`src/rtl/b2c_req_initiator_if.sv`:
```
// Signal bundle for the b2C initiator: upstream command stream, req_ack link
// and downstream response stream.
interface b2c_req_initiator_if #(
    parameter int unsigned DATA_W = 32,
    parameter int unsigned RSP_W  = 16
);
    logic              in_vld;
    logic              in_rdy;
    logic [DATA_W-1:0] in_data;
    logic              req;
    logic [DATA_W-1:0] req_data;
    logic              ack;
    logic [RSP_W-1:0]  ack_data;
    logic              rsp_vld;
    logic              rsp_rdy;
    logic [RSP_W-1:0]  rsp_data;
    logic              rsp_err;
    logic              stray_ack;

    modport master (
        input  in_vld, in_data, ack, ack_data, rsp_rdy,
        output in_rdy, req, req_data, rsp_vld, rsp_data, rsp_err, stray_ack
    );

    modport slave (
        output in_vld, in_data, ack, ack_data, rsp_rdy,
        input  in_rdy, req, req_data, rsp_vld, rsp_data, rsp_err, stray_ack
    );
endinterface

```
`src/rtl/b2c_req_initiator.sv`:
```
// Initiator end of the req_ack link into blockC's b2C port: buffers commands,
// issues one req per command with an ack timeout, returns ack payload or error.
module b2c_req_initiator #(
    parameter int unsigned DATA_W     = 32,
    parameter int unsigned RSP_W      = 16,
    parameter int unsigned FIFO_DEPTH = 4,
    parameter int unsigned TIMEOUT    = 255
) (
    input  logic               clk,
    input  logic               rst_n,
    b2c_req_initiator_if.master bus
);
    localparam int unsigned AW    = $clog2(FIFO_DEPTH);
    localparam int unsigned CNT_W = $clog2(TIMEOUT);
    localparam logic [CNT_W-1:0] CNT_LAST = CNT_W'(TIMEOUT - 1);

    typedef enum logic [1:0] {
        IDLE,
        REQ,
        RSP
    } state_t;

    state_t state, state_nxt;

    logic [DATA_W-1:0] mem [FIFO_DEPTH];
    logic [AW:0]       wr_ptr, rd_ptr;
    logic              full, empty, push, pop;
    logic [DATA_W-1:0] head;

    logic [CNT_W-1:0]  cnt;
    logic              start, done_ack, done_to, rsp_take;

    logic              req_q, rsp_vld_q, rsp_err_q, stray_q;
    logic [DATA_W-1:0] req_data_q;
    logic [RSP_W-1:0]  rsp_data_q;

    // Wrap bit distinguishes full from empty when the index bits match.
    assign empty = (wr_ptr == rd_ptr);
    assign full  = (wr_ptr[AW] != rd_ptr[AW]) && (wr_ptr[AW-1:0] == rd_ptr[AW-1:0]);
    assign push  = bus.in_vld && !full;
    assign pop   = done_ack || done_to;
    assign head  = mem[rd_ptr[AW-1:0]];

    always_ff @(posedge clk) begin
        if (push) begin
            mem[wr_ptr[AW-1:0]] <= bus.in_data;
        end
    end

    always_ff @(posedge clk) begin
        if (rst_n) begin
            wr_ptr <= '0;
            rd_ptr <= '0;
        end else begin
            if (push) begin
                wr_ptr <= wr_ptr + 1'b1;
            end
            if (pop) begin
                rd_ptr <= rd_ptr + 1'b1;
            end
        end
    end

    always_ff @(posedge clk) begin
        if (rst_n) begin
            state <= IDLE;
        end else begin
            state <= state_nxt;
        end
    end

    // Ack is tested before the timeout so an ack in the last allowed cycle wins.
    always_comb begin
        state_nxt = state;
        start     = 1'b0;
        done_ack  = 1'b0;
        done_to   = 1'b0;
        rsp_take  = 1'b0;
        case (state)
            IDLE: begin
                if (!empty) begin
                    state_nxt = REQ;
                    start     = 1'b1;
                end
            end
            REQ: begin
                if (bus.ack) begin
                    state_nxt = RSP;
                    done_ack  = 1'b1;
                end else if (cnt == CNT_LAST) begin
                    state_nxt = RSP;
                    done_to   = 1'b1;
                end
            end
            RSP: begin
                if (bus.rsp_rdy) begin
                    state_nxt = IDLE;
                    rsp_take  = 1'b1;
                end
            end
            default: state_nxt = IDLE;
        endcase
    end

    always_ff @(posedge clk) begin
        if (rst_n) begin
            cnt        <= '0;
            req_q      <= 1'b0;
            req_data_q <= '0;
            rsp_vld_q  <= 1'b0;
            rsp_data_q <= '0;
            rsp_err_q  <= 1'b0;
            stray_q    <= 1'b0;
        end else begin
            if (start) begin
                req_q      <= 1'b1;
                req_data_q <= head;
                cnt        <= '0;
            end else if (state == REQ && !pop) begin
                cnt <= cnt + 1'b1;
            end
            if (done_ack) begin
                req_q      <= 1'b0;
                rsp_vld_q  <= 1'b1;
                rsp_data_q <= bus.ack_data;
                rsp_err_q  <= 1'b0;
            end
            if (done_to) begin
                req_q      <= 1'b0;
                rsp_vld_q  <= 1'b1;
                rsp_data_q <= '0;
                rsp_err_q  <= 1'b1;
            end
            if (rsp_take) begin
                rsp_vld_q <= 1'b0;
            end
            if (bus.ack && state != REQ) begin
                stray_q <= 1'b1;
            end
        end
    end

    assign bus.in_rdy    = !full;
    assign bus.req       = req_q;
    assign bus.req_data  = req_data_q;
    assign bus.rsp_vld   = rsp_vld_q;
    assign bus.rsp_data  = rsp_data_q;
    assign bus.rsp_err   = rsp_err_q;
    assign bus.stray_ack = stray_q;
endmodule

```
`src/flat_wrapper.sv`:
```
// flat-port wrapper written by rule: the top's interface ports become plain ports
module b2c_req_initiator_flat 
#(
    parameter int unsigned DATA_W     = 32,
    parameter int unsigned RSP_W      = 16,
    parameter int unsigned FIFO_DEPTH = 4,
    parameter int unsigned TIMEOUT    = 255
)
  (clk, rst_n, bus_in_vld, bus_in_data, bus_ack, bus_ack_data, bus_rsp_rdy, bus_in_rdy, bus_req, bus_req_data, bus_rsp_vld, bus_rsp_data, bus_rsp_err, bus_stray_ack);
  b2c_req_initiator_if #(.DATA_W(DATA_W), .RSP_W(RSP_W)) bus_i ();
  input  logic clk;
  input  logic rst_n;
  input wire logic [$bits(bus_i.in_vld)-1:0] bus_in_vld;
  input wire logic [$bits(bus_i.in_data)-1:0] bus_in_data;
  input wire logic [$bits(bus_i.ack)-1:0] bus_ack;
  input wire logic [$bits(bus_i.ack_data)-1:0] bus_ack_data;
  input wire logic [$bits(bus_i.rsp_rdy)-1:0] bus_rsp_rdy;
  output wire logic [$bits(bus_i.in_rdy)-1:0] bus_in_rdy;
  output wire logic [$bits(bus_i.req)-1:0] bus_req;
  output wire logic [$bits(bus_i.req_data)-1:0] bus_req_data;
  output wire logic [$bits(bus_i.rsp_vld)-1:0] bus_rsp_vld;
  output wire logic [$bits(bus_i.rsp_data)-1:0] bus_rsp_data;
  output wire logic [$bits(bus_i.rsp_err)-1:0] bus_rsp_err;
  output wire logic [$bits(bus_i.stray_ack)-1:0] bus_stray_ack;
  assign bus_i.in_vld = bus_in_vld;
  assign bus_i.in_data = bus_in_data;
  assign bus_i.ack = bus_ack;
  assign bus_i.ack_data = bus_ack_data;
  assign bus_i.rsp_rdy = bus_rsp_rdy;
  assign bus_in_rdy = bus_i.in_rdy;
  assign bus_req = bus_i.req;
  assign bus_req_data = bus_i.req_data;
  assign bus_rsp_vld = bus_i.rsp_vld;
  assign bus_rsp_data = bus_i.rsp_data;
  assign bus_rsp_err = bus_i.rsp_err;
  assign bus_stray_ack = bus_i.stray_ack;
  b2c_req_initiator #(.DATA_W(DATA_W), .RSP_W(RSP_W), .FIFO_DEPTH(FIFO_DEPTH), .TIMEOUT(TIMEOUT)) u_core (.clk(clk), .rst_n(rst_n), .bus(bus_i));
endmodule
```
`config.mk`:
```
export PLATFORM = ihp-sg13g2
export DESIGN_NAME = b2c_req_initiator_flat
export DESIGN_NICKNAME = d
export VERILOG_FILES = /design/src/rtl/b2c_req_initiator_if.sv /design/src/rtl/b2c_req_initiator.sv /design/src/flat_wrapper.sv
export SDC_FILE = /design/constraint.sdc
export NUM_CORES = 1
export LEC_CHECK = 0
export BUFFER_PORTS_ARGS = -buffer_cell sg13g2_buf_2
export CAP_MARGIN = 25
export CORE_MARGIN = 25
export CORE_UTILIZATION = 50
export CTS_BUF_LIST = sg13g2_buf_16
export CTS_CLUSTER_SIZE = 8
export DETAILED_ROUTE_END_ITERATION = 7
export PLACE_DENSITY = 0.84
export SETUP_SLACK_MARGIN = 0.3
export SLEW_MARGIN = 0
export SYNTH_ARGS = -nofsm -noshare
export SYNTH_HDL_FRONTEND = slang
export SYNTH_SLANG_ARGS = --single-unit
```
`constraint.sdc`:
```
create_clock -name clk -period 2.6 [get_ports clk]
set_input_delay 0.13 -clock clk [delete_from_list [all_inputs] [get_ports clk]]
set_output_delay 0.13 -clock clk [all_outputs]
set_load 0.02 [all_outputs]
```
==> results.py, run 1 <==
metrics = {
    "sta": {
        "setup_total_negative_slack_ns": 0,
        "timing.final.setup_violations": 0,
        "period_needed_ns": 1.76,
        "setup_repair_after_global_routing_missed_its_margin": "false",
        "final-max-slew-violation-count": 0,
        "tightest_slew_ns": 0.597,
        "drv_fanout": 1,
        "worst_clock_skew_ns": 0.0130,
        "slew_headroom_pct": 76.2,
        "hold_viol": 0,
        "max_freq_mhz": 567,
        "post-route-period-util_pct": 67.8,
    },
    "critical_path": {
        "worstPathArrival_ns": 1.93,
        "crit_slowest_cell": "sg13g2_buf_1",
        "cell_by_cell_listing_of_the_critical_path": "buf_1 > buf_1 > buf_1 > mux4_1 > nand3_1 > a21oi_1",
        "crit_path_end_kind": "flop",
        "critPathBufInv": 3,
        "critical_path_peak_fanout": 8,
        "worst-endpoint-required_ns": 2.76,
        "start_kind": "flop",
        "cp_class": "reg2reg",
        "critical_path.max_stage_delay_ns": 0.39,
        "timing.critical_path.mode_cell": "sg13g2_buf_1",
        "ff2ff_setup_slack_ns": 0.84,
        "crit_cells": 6,
        "r2r.worst_path.cells": 6,
        "gate_family_responsible_for_the_most_delay_along_the_worst_path": "buffers and inverters",
    },
    "synth": {
        "synth_simple_gate_area_share_pct": 6.79,
        "yosysSeqAreaShare_pct": 59.7,
        "synth_top_area_cell": "sg13g2_dfrbpq_1",
        "synth_compound_gate_area_share_pct": 5.62,
        "post_synth_main_area_contributors": "sg13g2_dfrbpq_1, sg13g2_mux2_1, sg13g2_mux4_1",
        "synth.mux.area_fraction_pct": 22.5,
        "register_bit_total_from_synthesis": 196,
        "cell_area_after_technology_mapping_sq_mm": 0.0161,
        "synth_comb_area_leader": "multiplexers",
        "post_synth_xor_area_fraction_pct": 1.17,
        "ys_types": 31,
        "netlist.area_leader.share_pct": 59.7,
        "synth.most_common_cell": "sg13g2_dfrbpq_1",
        "synth_top_flop_cell": "sg13g2_dfrbpq_1",
        "mean_syn_cell_area_sq_um": 24.6,
        "yosys_warnings": 1,
        "ys_top_cells_by_count": "sg13g2_dfrbpq_1, sg13g2_mux2_1, sg13g2_a21oi_1",
        "number_of_instances_in_the_synthesized_netlist": 652,
    },
    "die": {
        "initial_utilization_pct": 50.7,
        "io_pins": 106,
        "core_sq_mm": 0.0317,
        "tap_cells": 0,
        "fp-row-count": 47,
        "die_area_sq_mm": 0.0526,
        "die_w_um": 229,
        "die_height_um": 229,
    },
    "placed_design": {
        "io_buffer_count": 105,
        "gp_congestion": 0.573,
        "detailed_place_hpwl_um": 21600,
        "dpl_cell_area_sq_mm": 0.0183,
    },
    "clocking": {
        "cts_tree": "built",
        "post-cts-setup-buffer-count": 0,
        "cts_inserted_buffers": 49,
        "cts_root_buf": "sg13g2_buf_16",
        "clock_latency_ns": 0.29,
        "cts_buffer_depth": 3,
        "count_of_clock_tree_sinks": 196,
        "post_cts_resized": 0,
        "holdBufCountCts": 17,
        "cts-htree-levels": 5,
        "clk_transition_reported_paths_ns": 0.02,
    },
    "finish": {
        "drive_gt1_share_pct": 15.3,
        "final_nets": 1084,
        "stdcell_area_sq_mm": 0.0208,
        "insertedDiodeCount": 0,
        "area_delta_synth_final_pct": 29.4,
        "n_fill_cell": 1362,
        "multiInputGateArea_sq_mm": 0.00580,
        "regArea_sq_mm": 0.00960,
    },
    "power": {
        "leakage_nw": 858,
        "powerDensity_mw_per_mm2": 479,
        "combPwrFrac_pct": 10.3,
        "p_sw_mw": 1.75,
        "internal-power_mw": 8.20,
        "part_of_the_power_in_the_clock_network_pct": 38.1,
        "share_seq_of_total_power_pct": 51.6,
        "irDropWorstVdd_mv": 14.9,
        "share_of_total_power_consumed_by_net_switching_pct": 17.6,
    },
    "global_routing": {
        "grt_pass1_wl_um": 45500,
        "grt_remaining_overflow": 0,
        "first_global_vias": 6368,
        "groute.usage.overall_pct": 7.63,
        "antenna_found_initial": 0,
        "grt_max_degree": 17,
    },
    "route": {
        "detailedRoute.firstIterationViolations": 281,
        "route.final.wire_length_um": 29500,
        "routed_via_density": 5.67,
        "postRouteAntennaNets": 0,
        "metal3WireLength_um": 13100,
        "route.detailed.wl_per_inst_um": 28.6,
        "num_vias": 5860,
        "metal4RoutedLength_um": 696,
        "wl_metal2_um": 15700,
        "number_of_iterations_in_the_first_detailed_routing_pass": 4,
        "post-route-drc-count": 0,
    },
    "run": {
        "cap_viol_max_count": 0,
    },
    "min_path": {
        "hp-class": "in2reg",
        "holdPathStages": 2,
    },
    "status": {
        "outcome": "complete, but fails checks",
        "failing_checks": "max-fanout violations",
    },
}
==> area by class of cell <==
cell class                      count  area share (%)
Sequential cell                   196            46.2
Inverter                            5           0.131
Tie cell                          196            6.84
Multi-Input combinational cell    397            27.9
Clock inverter                      4           0.105
Clock buffer                       49            10.7
Timing Repair Buffer              186            8.15
==> path summary, 6_finish.rpt <==
kind / from / end
worst max-delay path: u_core.rd_ptr[0]$_SDFFE_PP0P_ / u_core.bus.req_data[20]$_SDFFE_PP0P_
worst min-delay path: bus_in_data[11] / u_core.mem[3][11]$_DFFE_PP_
worst max register to register: u_core.rd_ptr[0]$_SDFFE_PP0P_ / u_core.bus.req_data[20]$_SDFFE_PP0P_
worst min register to register: u_core.bus.stray_ack$_SDFFE_PP0P_ / u_core.bus.stray_ack$_SDFFE_PP0P_
==> placed cells by master, fill, tap and decap left out, types with 8 or more instances in the layout <==
master / netlist / layout
sg13g2_nand2_1: 36 / 36
sg13g2_tiehi: 1 / 196
sg13g2_inv_1: 5 / 9
sg13g2_nor2_1: 11 / 11
sg13g2_nor3_1: 12 / 12
sg13g2_mux2_1: 132 / 132
sg13g2_o21ai_1: 36 / 36
sg13g2_buf_1: 31 / 64
sg13g2_mux4_1: 32 / 32
sg13g2_buf_16: 1 / 49
sg13g2_dlygate4sd3_1: 0 / 17
sg13g2_dfrbpq_1: 196 / 196
sg13g2_nand3_1: 36 / 36
sg13g2_a21oi_1: 58 / 58
sg13g2_buf_2: 7 / 105
sg13g2_nor2b_1: 8 / 8
==> through the flow <==
stage	setup WS [ns]	std cells	utilization (%)	total power [mW]	hold WS [ns]
global route	0.710	1033	65.5	10.2	0.000246
CTS	0.844	1033	65.5	9.98	0.0114
floorplan	1.34	847	-	5.84	0.235
detailed placement	0.843	963	57.6	6.16	0.280
global placement	0.879	963	57.6	6.12	0.274
finish	0.837	1033	65.5	9.95	0.0483
==> power by group through the flow <==
stage	clock (mW)	sequential [mW]	combinational, mW
2_1_floorplan	0	5.13	0.711
3_3_place_gp	0	5.15	0.972
6_report	3.79	5.14	1.02
4_1_cts	3.81	5.14	1.02
5_1_grt	3.94	5.19	1.12
3_5_place_dp	0	5.17	0.995
==> registers in the layout, summed over array words and instances, names as in the netlist <==
name and cells:
u_core.bus.stray_ack 1, u_core.bus.rsp_err 1, u_core.bus.rsp_vld 1, u_core.state 2, u_core.bus.req_data 32, u_core.rd_ptr 3, u_core.mem 128, u_core.cnt 8
u_core.bus.rsp_data 16, u_core.bus.req 1, u_core.wr_ptr 3
==> logic make-up after synthesis <==
| group | count (synthesis) |
|---|---|
| other | 1 |
| buffers and inverters | 58 |
| AO/OA/AOI/OAI | 98 |
| flip-flops | 196 |
| AND/OR/NAND/NOR | 122 |
| XOR/XNOR | 13 |
| multiplexers | 164 |
==> metal layers <==
| metal | track usage, % | vias to the layer above | part of all wire [%] |
|---|---|---|---|
| Metal1 | - | 3107 | - |
| Metal2 | 18.8 | 2647 | 53 |
| Metal3 | 12.3 | 106 | 45 |
| Metal4 | 0.185 | 0 | 2.4 |
| Metal5 | 0 | - | 0 |
Note: power is estimated with default switching activity, not from simulation.
==> inputs of run 2 (changes only) <==
clock period = 1.7 ns   (was 2.6 ns; I/O delays follow)
==> results.py, run 2 (same netlist as run 1, synthesis figures left out) <==
metrics = {
    "clocking": {
        "cts_buffer_depth": 3,
        "cts_tree": "built",
        "count_of_clock_tree_sinks": 196,
        "cts_root_buf": "sg13g2_buf_16",
        "clock_latency_ns": 0.29,
        "cts_inserted_buffers": 49,
        "clk_transition_reported_paths_ns": 0.02,
        "cts-htree-levels": 5,
    },
    "route": {
        "routed_via_density": 5.62,
        "route.final.wire_length_um": 30400,
        "postRouteAntennaNets": 0,
        "post-route-drc-count": 0,
        "detailedRoute.firstIterationViolations": 261,
        "num_vias": 6080,
        "route.detailed.wl_per_inst_um": 28.1,
        "number_of_iterations_in_the_first_detailed_routing_pass": 4,
    },
    "critical_path": {
        "r2r.worst_path.cells": 6,
        "worst-endpoint-required_ns": 1.86,
        "worstPathArrival_ns": 1.49,
        "start_kind": "flop",
        "critPathLaunch": "u_core.wr_ptr[1]$_SDFFE_PP0P_",
        "crit_path_end_kind": "flop",
        "ff2ff_setup_slack_ns": 0.37,
        "critical_path_peak_fanout": 7,
        "crit-reg2reg-capture": "u_core.mem[2][22]$_DFFE_PP_",
        "worst_r2r_startpoint": "u_core.wr_ptr[1]$_SDFFE_PP0P_",
        "cp_class": "reg2reg",
    },
    "sta": {
        "final-max-slew-violation-count": 0,
        "max_freq_mhz": 753,
        "timing.final.ws_setup_ns": 0.372,
        "tightest_slew_ns": 0.319,
        "setup_repair_after_global_routing_missed_its_margin": "false",
        "hold_viol": 0,
        "slew_headroom_pct": 87.3,
        "period_needed_ns": 1.33,
        "setup_total_negative_slack_ns": 0,
        "drv_fanout": 1,
        "post-route-period-util_pct": 78.1,
        "timing.final.setup_violations": 0,
        "worst_clock_skew_ns": 0.00453,
    },
    "finish": {
        "area_delta_synth_final_pct": 33.8,
        "drive_gt1_share_pct": 17.8,
        "insertedDiodeCount": 0,
        "final_nets": 1133,
        "flip_flop_count_of_the_largest_register_all_copies_and_words_added": 128,
        "n_fill_cell": 1293,
        "mostFrequentLayoutCells": "sg13g2_tiehi, sg13g2_dfrbpq_1, sg13g2_mux2_1",
        "layout_commonest_cell": "sg13g2_tiehi",
    },
    "die": {
        "core_sq_mm": 0.0317,
        "die_height_um": 229,
        "tap_cells": 0,
        "initial_utilization_pct": 50.7,
        "io_pins": 106,
        "die_area_sq_mm": 0.0526,
        "die_w_um": 229,
        "fp-row-count": 47,
    },
    "power": {
        "irDropWorstVdd_mv": 8.09,
        "leakage_nw": 834,
        "powerDensity_mw_per_mm2": 713,
    },
    "status": {
        "outcome": "complete, but fails checks",
        "failing_checks": "max-fanout violations",
    },
    "global_routing": {
        "grt_remaining_overflow": 0,
        "grt_max_degree": 17,
        "groute.usage.overall_pct": 7.71,
        "first_global_vias": 6556,
        "grt_pass1_wl_um": 46100,
        "antenna_found_initial": 0,
    },
    "min_path": {
        "whs_endpoint": "u_core.mem[3][31]$_DFFE_PP_",
        "holdPathStages": 2,
        "hp-class": "in2reg",
        "worstHoldStart": "bus_in_data[31]",
    },
    "placed_design": {
        "preCtsSetupSlack_ns": 0.175,
        "io_buffer_count": 105,
        "gp_congestion": 0.571,
        "detailed_place_hpwl_um": 22000,
    },
    "run": {
        "cap_viol_max_count": 0,
    },
}
## run 2: repair_timing
item | 4_1_cts | 5_1_grt
hold buffers | 39 | 4
setup buffers | 5 | 5
cloned | 0 | 0
gates resized for setup | 9 | 14
endpoints found under the hold margin | 74 | 10
endpoints found under the setup margin | 81 | 130
pin swaps | 2 | 4
## run 2: critical path, stage by stage (launching register included)
cell,delay (ns)
sg13g2_dfrbpq_2,0.23
sg13g2_xor2_1,0.17
sg13g2_nor3_2,0.13
sg13g2_nor4_2,0.14
sg13g2_buf_4,0.18
sg13g2_buf_2,0.16
sg13g2_mux2_1,0.19
## run 2: how the worst max path moves through the flow
stage	to	slack, ns	cells past startpoint
detailed placement	u_core.bus.req_data[26]$_SDFFE_PP0P_	0.17	6
finish	u_core.mem[2][22]$_DFFE_PP_	0.37	6
global route	bus_in_rdy	0.28	4
global placement	u_core.cnt[0]$_SDFFE_PP0P_	0.21	5
floorplan	u_core.mem[0][10]$_DFFE_PP_	0.44	6
CTS	u_core.bus.req_data[18]$_SDFFE_PP0P_	0.30	5
## run 2: where the power goes
group,internal (mW),total (mW),switching [mW]
clock,4.18,5.80,1.62
combinational,0.916,1.66,0.747
sequential,7.51,7.87,0.358
total,12.6,15.3,2.72
## run 2: per-layer routing
layer	GRT usage (%)	wire length [um]	vias up
Metal5	0	41	-
Metal4	0.0337	536	2
Metal3	12.2	13400	94
Metal2	19.3	16400	2752
Metal1	-	-	3232
## run 2: cell type report
type                       instances  area, sq um  area share [%]
sequential                       196         9610            44.7
multi-input combinational        397         5800            27.0
timing repair buffer             235         2390            11.1
clock buffer                      49         2220            10.3
tie                              196         1420            6.62
inverter                           5         27.2           0.127
clock inverter                     4         21.8           0.101
## run 2: metrics by stage
step	utilization [%]	area (sq um)	hold WS, ns	std cells	power [mW]
2_1_floorplan	-	17500	0.190	847	8.93
5_1_grt	67.8	21500	0.00261	1082	15.8
3_3_place_gp	58.0	18400	0.234	976	9.38
6_report	67.8	21500	0.0258	1082	15.3
3_5_place_dp	58.0	18400	0.234	976	9.46
4_1_cts	67.3	21300	0.000737	1073	15.4
==> inputs of run 3 (changes only) <==
ABC_AREA = 1   (was unset)
PLACE_DENSITY = 0.87   (was 0.84)
clock period = 1.2 ns   (was 1.7 ns; I/O delays follow)
==> results.py, run 3 <==
metrics = {
    "synth": {
        "cell_area_after_technology_mapping_sq_mm": 0.0168,
        "ys_top_cells_by_count": "sg13g2_nand2_1, sg13g2_dfrbpq_1, sg13g2_nor2_1",
        "synth_top_flop_cell": "sg13g2_dfrbpq_1",
        "ys_types": 22,
        "synth_top_area_cell": "sg13g2_dfrbpq_1",
        "synth.most_common_cell": "sg13g2_nand2_1",
        "register_bit_total_from_synthesis": 196,
        "number_of_instances_in_the_synthesized_netlist": 1063,
        "yosys_warnings": 1,
        "netlist.area_leader.share_pct": 57.2,
        "yosysSeqAreaShare_pct": 57.2,
        "post_synth_main_area_contributors": "sg13g2_dfrbpq_1, sg13g2_nand2_1, sg13g2_o21ai_1",
        "mean_syn_cell_area_sq_um": 15.8,
    },
    "sta": {
        "setup_repair_after_global_routing_missed_its_margin": "true",
        "max_freq_mhz": 717,
        "tightest_slew_ns": 0.233,
        "final-max-slew-violation-count": 0,
        "worst_clock_skew_ns": 0.00824,
        "timing.final.setup_violations": 145,
        "period_needed_ns": 1.40,
        "slew_headroom_pct": 90.7,
        "post-route-period-util_pct": 116,
        "drv_fanout": 1,
        "timing.final.ws_setup_ns": -0.196,
        "hold_viol": 0,
    },
    "die": {
        "die_height_um": 233,
        "tap_cells": 0,
        "fp-row-count": 48,
        "io_pins": 106,
        "die_area_sq_mm": 0.0544,
        "core_sq_mm": 0.0331,
        "die_w_um": 233,
        "initial_utilization_pct": 50.7,
    },
    "global_routing": {
        "antenna_found_initial": 0,
        "grt.metal2_usage_pct": 30.5,
        "groute.usage.overall_pct": 11.3,
        "grt_pass1_wl_um": 69900,
        "first_global_vias": 9331,
        "grtUsagemetal4_pct": 1.97,
        "grt_max_degree": 17,
        "grt_remaining_overflow": 0,
        "global_route.peak_usage_layer": "Metal2",
        "use_metal3_pct": 14.5,
    },
    "power": {
        "powerDensity_mw_per_mm2": 1050,
        "leakage_nw": 758,
        "irDropWorstVdd_mv": 14.6,
    },
    "run": {
        "cap_viol_max_count": 0,
    },
    "finish": {
        "n_fill_cell": 1019,
        "drive_gt1_share_pct": 32.7,
        "layout_commonest_cell": "sg13g2_tiehi",
        "mostFrequentLayoutCells": "sg13g2_tiehi, sg13g2_dfrbpq_1, sg13g2_nand2_2",
        "fin_cells": 1605,
        "insertedDiodeCount": 0,
        "flip_flop_count_of_the_largest_register_all_copies_and_words_added": 128,
        "area_delta_synth_final_pct": 55.6,
        "final_nets": 1656,
    },
    "status": {
        "outcome": "complete, but fails checks",
        "failing_checks": "max-fanout violations, negative setup slack",
    },
    "route": {
        "route.final.wire_length_um": 55900,
        "route.detailed.wl_per_inst_um": 34.9,
        "number_of_iterations_in_the_first_detailed_routing_pass": 5,
        "routed_via_density": 6.51,
        "post-route-drc-count": 0,
        "detailedRoute.firstIterationViolations": 1146,
        "metal4RoutedLength_um": 8270,
        "metal3WireLength_um": 20200,
        "wl_metal2_um": 27300,
        "postRouteAntennaNets": 0,
        "num_vias": 10400,
    },
    "clocking": {
        "cts_tree": "built",
        "cts-htree-levels": 5,
        "clk_transition_reported_paths_ns": 0.02,
        "clock_latency_ns": 0.29,
        "cts_inserted_buffers": 49,
        "cts_root_buf": "sg13g2_buf_16",
        "cts_buffer_depth": 3,
        "count_of_clock_tree_sinks": 196,
    },
    "critical_path": {
        "cp_class": "reg2reg",
        "start_kind": "flop",
        "worstPathArrival_ns": 1.54,
        "crit_path_end_kind": "flop",
        "critical_path_peak_fanout": 5,
        "worst-endpoint-required_ns": 1.34,
    },
    "placed_design": {
        "detailed_place_hpwl_um": 25600,
        "numPlacedInstances": 1420,
        "preCtsSetupSlack_ns": -0.0519,
        "gp_congestion": 0.548,
        "io_buffer_count": 105,
    },
    "min_path": {
        "hp-class": "in2reg",
    },
}
-- run 3: cell types whose count changed after synthesis, moves of 32 or more --
| cell | delta |
|---|---|
| sg13g2_o21ai_1 | +60 |
| sg13g2_mux4_1 | -32 |
| sg13g2_nand3_1 | +36 |
| sg13g2_nand2_1 | +213 |
| sg13g2_nor2_1 | +103 |
| sg13g2_nor3_1 | +61 |
| sg13g2_mux2_1 | -132 |
| sg13g2_inv_1 | +76 |
-- run 3: timing repair --
action                                  4_1_cts  5_1_grt
hold buffers                                 51        1
endpoints found under the setup margin      190      196
pin swaps                                    30       33
endpoints found under the hold margin       141        1
gates resized for setup                     242      147
setup buffers                                43       37
-- run 3: final timing paths --
path,cells past startpoint,slack [ns],from,end
setup / recovery,10,-0.20,u_core.rd_ptr[1]$_SDFFE_PP0P_,u_core.mem[0][9]$_DFFE_PP_
setup reg to reg,10,-0.20,u_core.rd_ptr[1]$_SDFFE_PP0P_,u_core.mem[0][9]$_DFFE_PP_
hold reg to reg,2,0.29,u_core.bus.stray_ack$_SDFFE_PP0P_,u_core.bus.stray_ack$_SDFFE_PP0P_
hold / removal,4,0.10,rst_n,u_core.bus.req$_SDFFE_PP0P_
-- run 3: layer usage --
layer	up-vias	share of wire, %
Metal4	21	15
Metal5	-	0.17
Metal1	4468	-
Metal3	968	36
Metal2	4984	49
-- run 3: layout make-up --
class | count | area (sq um) | area share [%]
clock buffer | 49 | 2220 | 8.51
clock inverter | 4 | 21.8 | 0.0834
inverter | 82 | 474 | 1.81
multi-input combinational | 719 | 6780 | 25.9
sequential | 196 | 9620 | 36.8
tie | 196 | 1420 | 5.45
timing repair buffer | 359 | 5580 | 21.4
-- run 3: worst max-delay path, stage by stage (launching register included) --
cell and delay [ns]:
sg13g2_dfrbpq_2 0.20, sg13g2_xnor2_1 0.14, sg13g2_nand3b_1 0.11, sg13g2_nand2_2 0.09, sg13g2_nor2_2 0.11, sg13g2_buf_8 0.11
sg13g2_nand2_2 0.10, sg13g2_buf_8 0.13, sg13g2_buf_8 0.08, sg13g2_nand2_1 0.06, sg13g2_nand2_1 0.12
-- run 3: cells by family (layout without fill, tap and decap cells) --
| group | after synthesis | in the layout | synth area share [%] |
|---|---|---|---|
| simple gates | 555 | 555 | 26.2 |
| buf+inv | 147 | 494 | 7.44 |
| flops | 196 | 196 | 57.2 |
| other cells | 1 | 196 | 0.0432 |
| compound gates | 156 | 156 | 8.43 |
| xor+xnor | 8 | 8 | 0.692 |
-- run 3: power by group --
part	internal [mW]	switching [mW]
Sequential	11.3	0.733
Clock	5.93	2.56
Combinational	3.29	3.60
Total	20.5	6.89
-- run 3: metrics by stage --
stage | total power [mW] | util [%] | TNS, ns | hold slack [ns] | cell area [sq um]
after floorplan | 14.5 | - | 0 | 0.153 | 18500
after global placement | 16.0 | 59.8 | -0.0703 | 0.229 | 19800
after detailed placement | 16.1 | 59.8 | -0.849 | 0.230 | 19800
after CTS | 25.9 | 75.4 | 0 | -0.0293 | 24900
after global routing | 28.1 | 78.9 | -16.30 | 0.107 | 26100
final | 27.4 | 78.9 | -9.46 | 0.101 | 26100
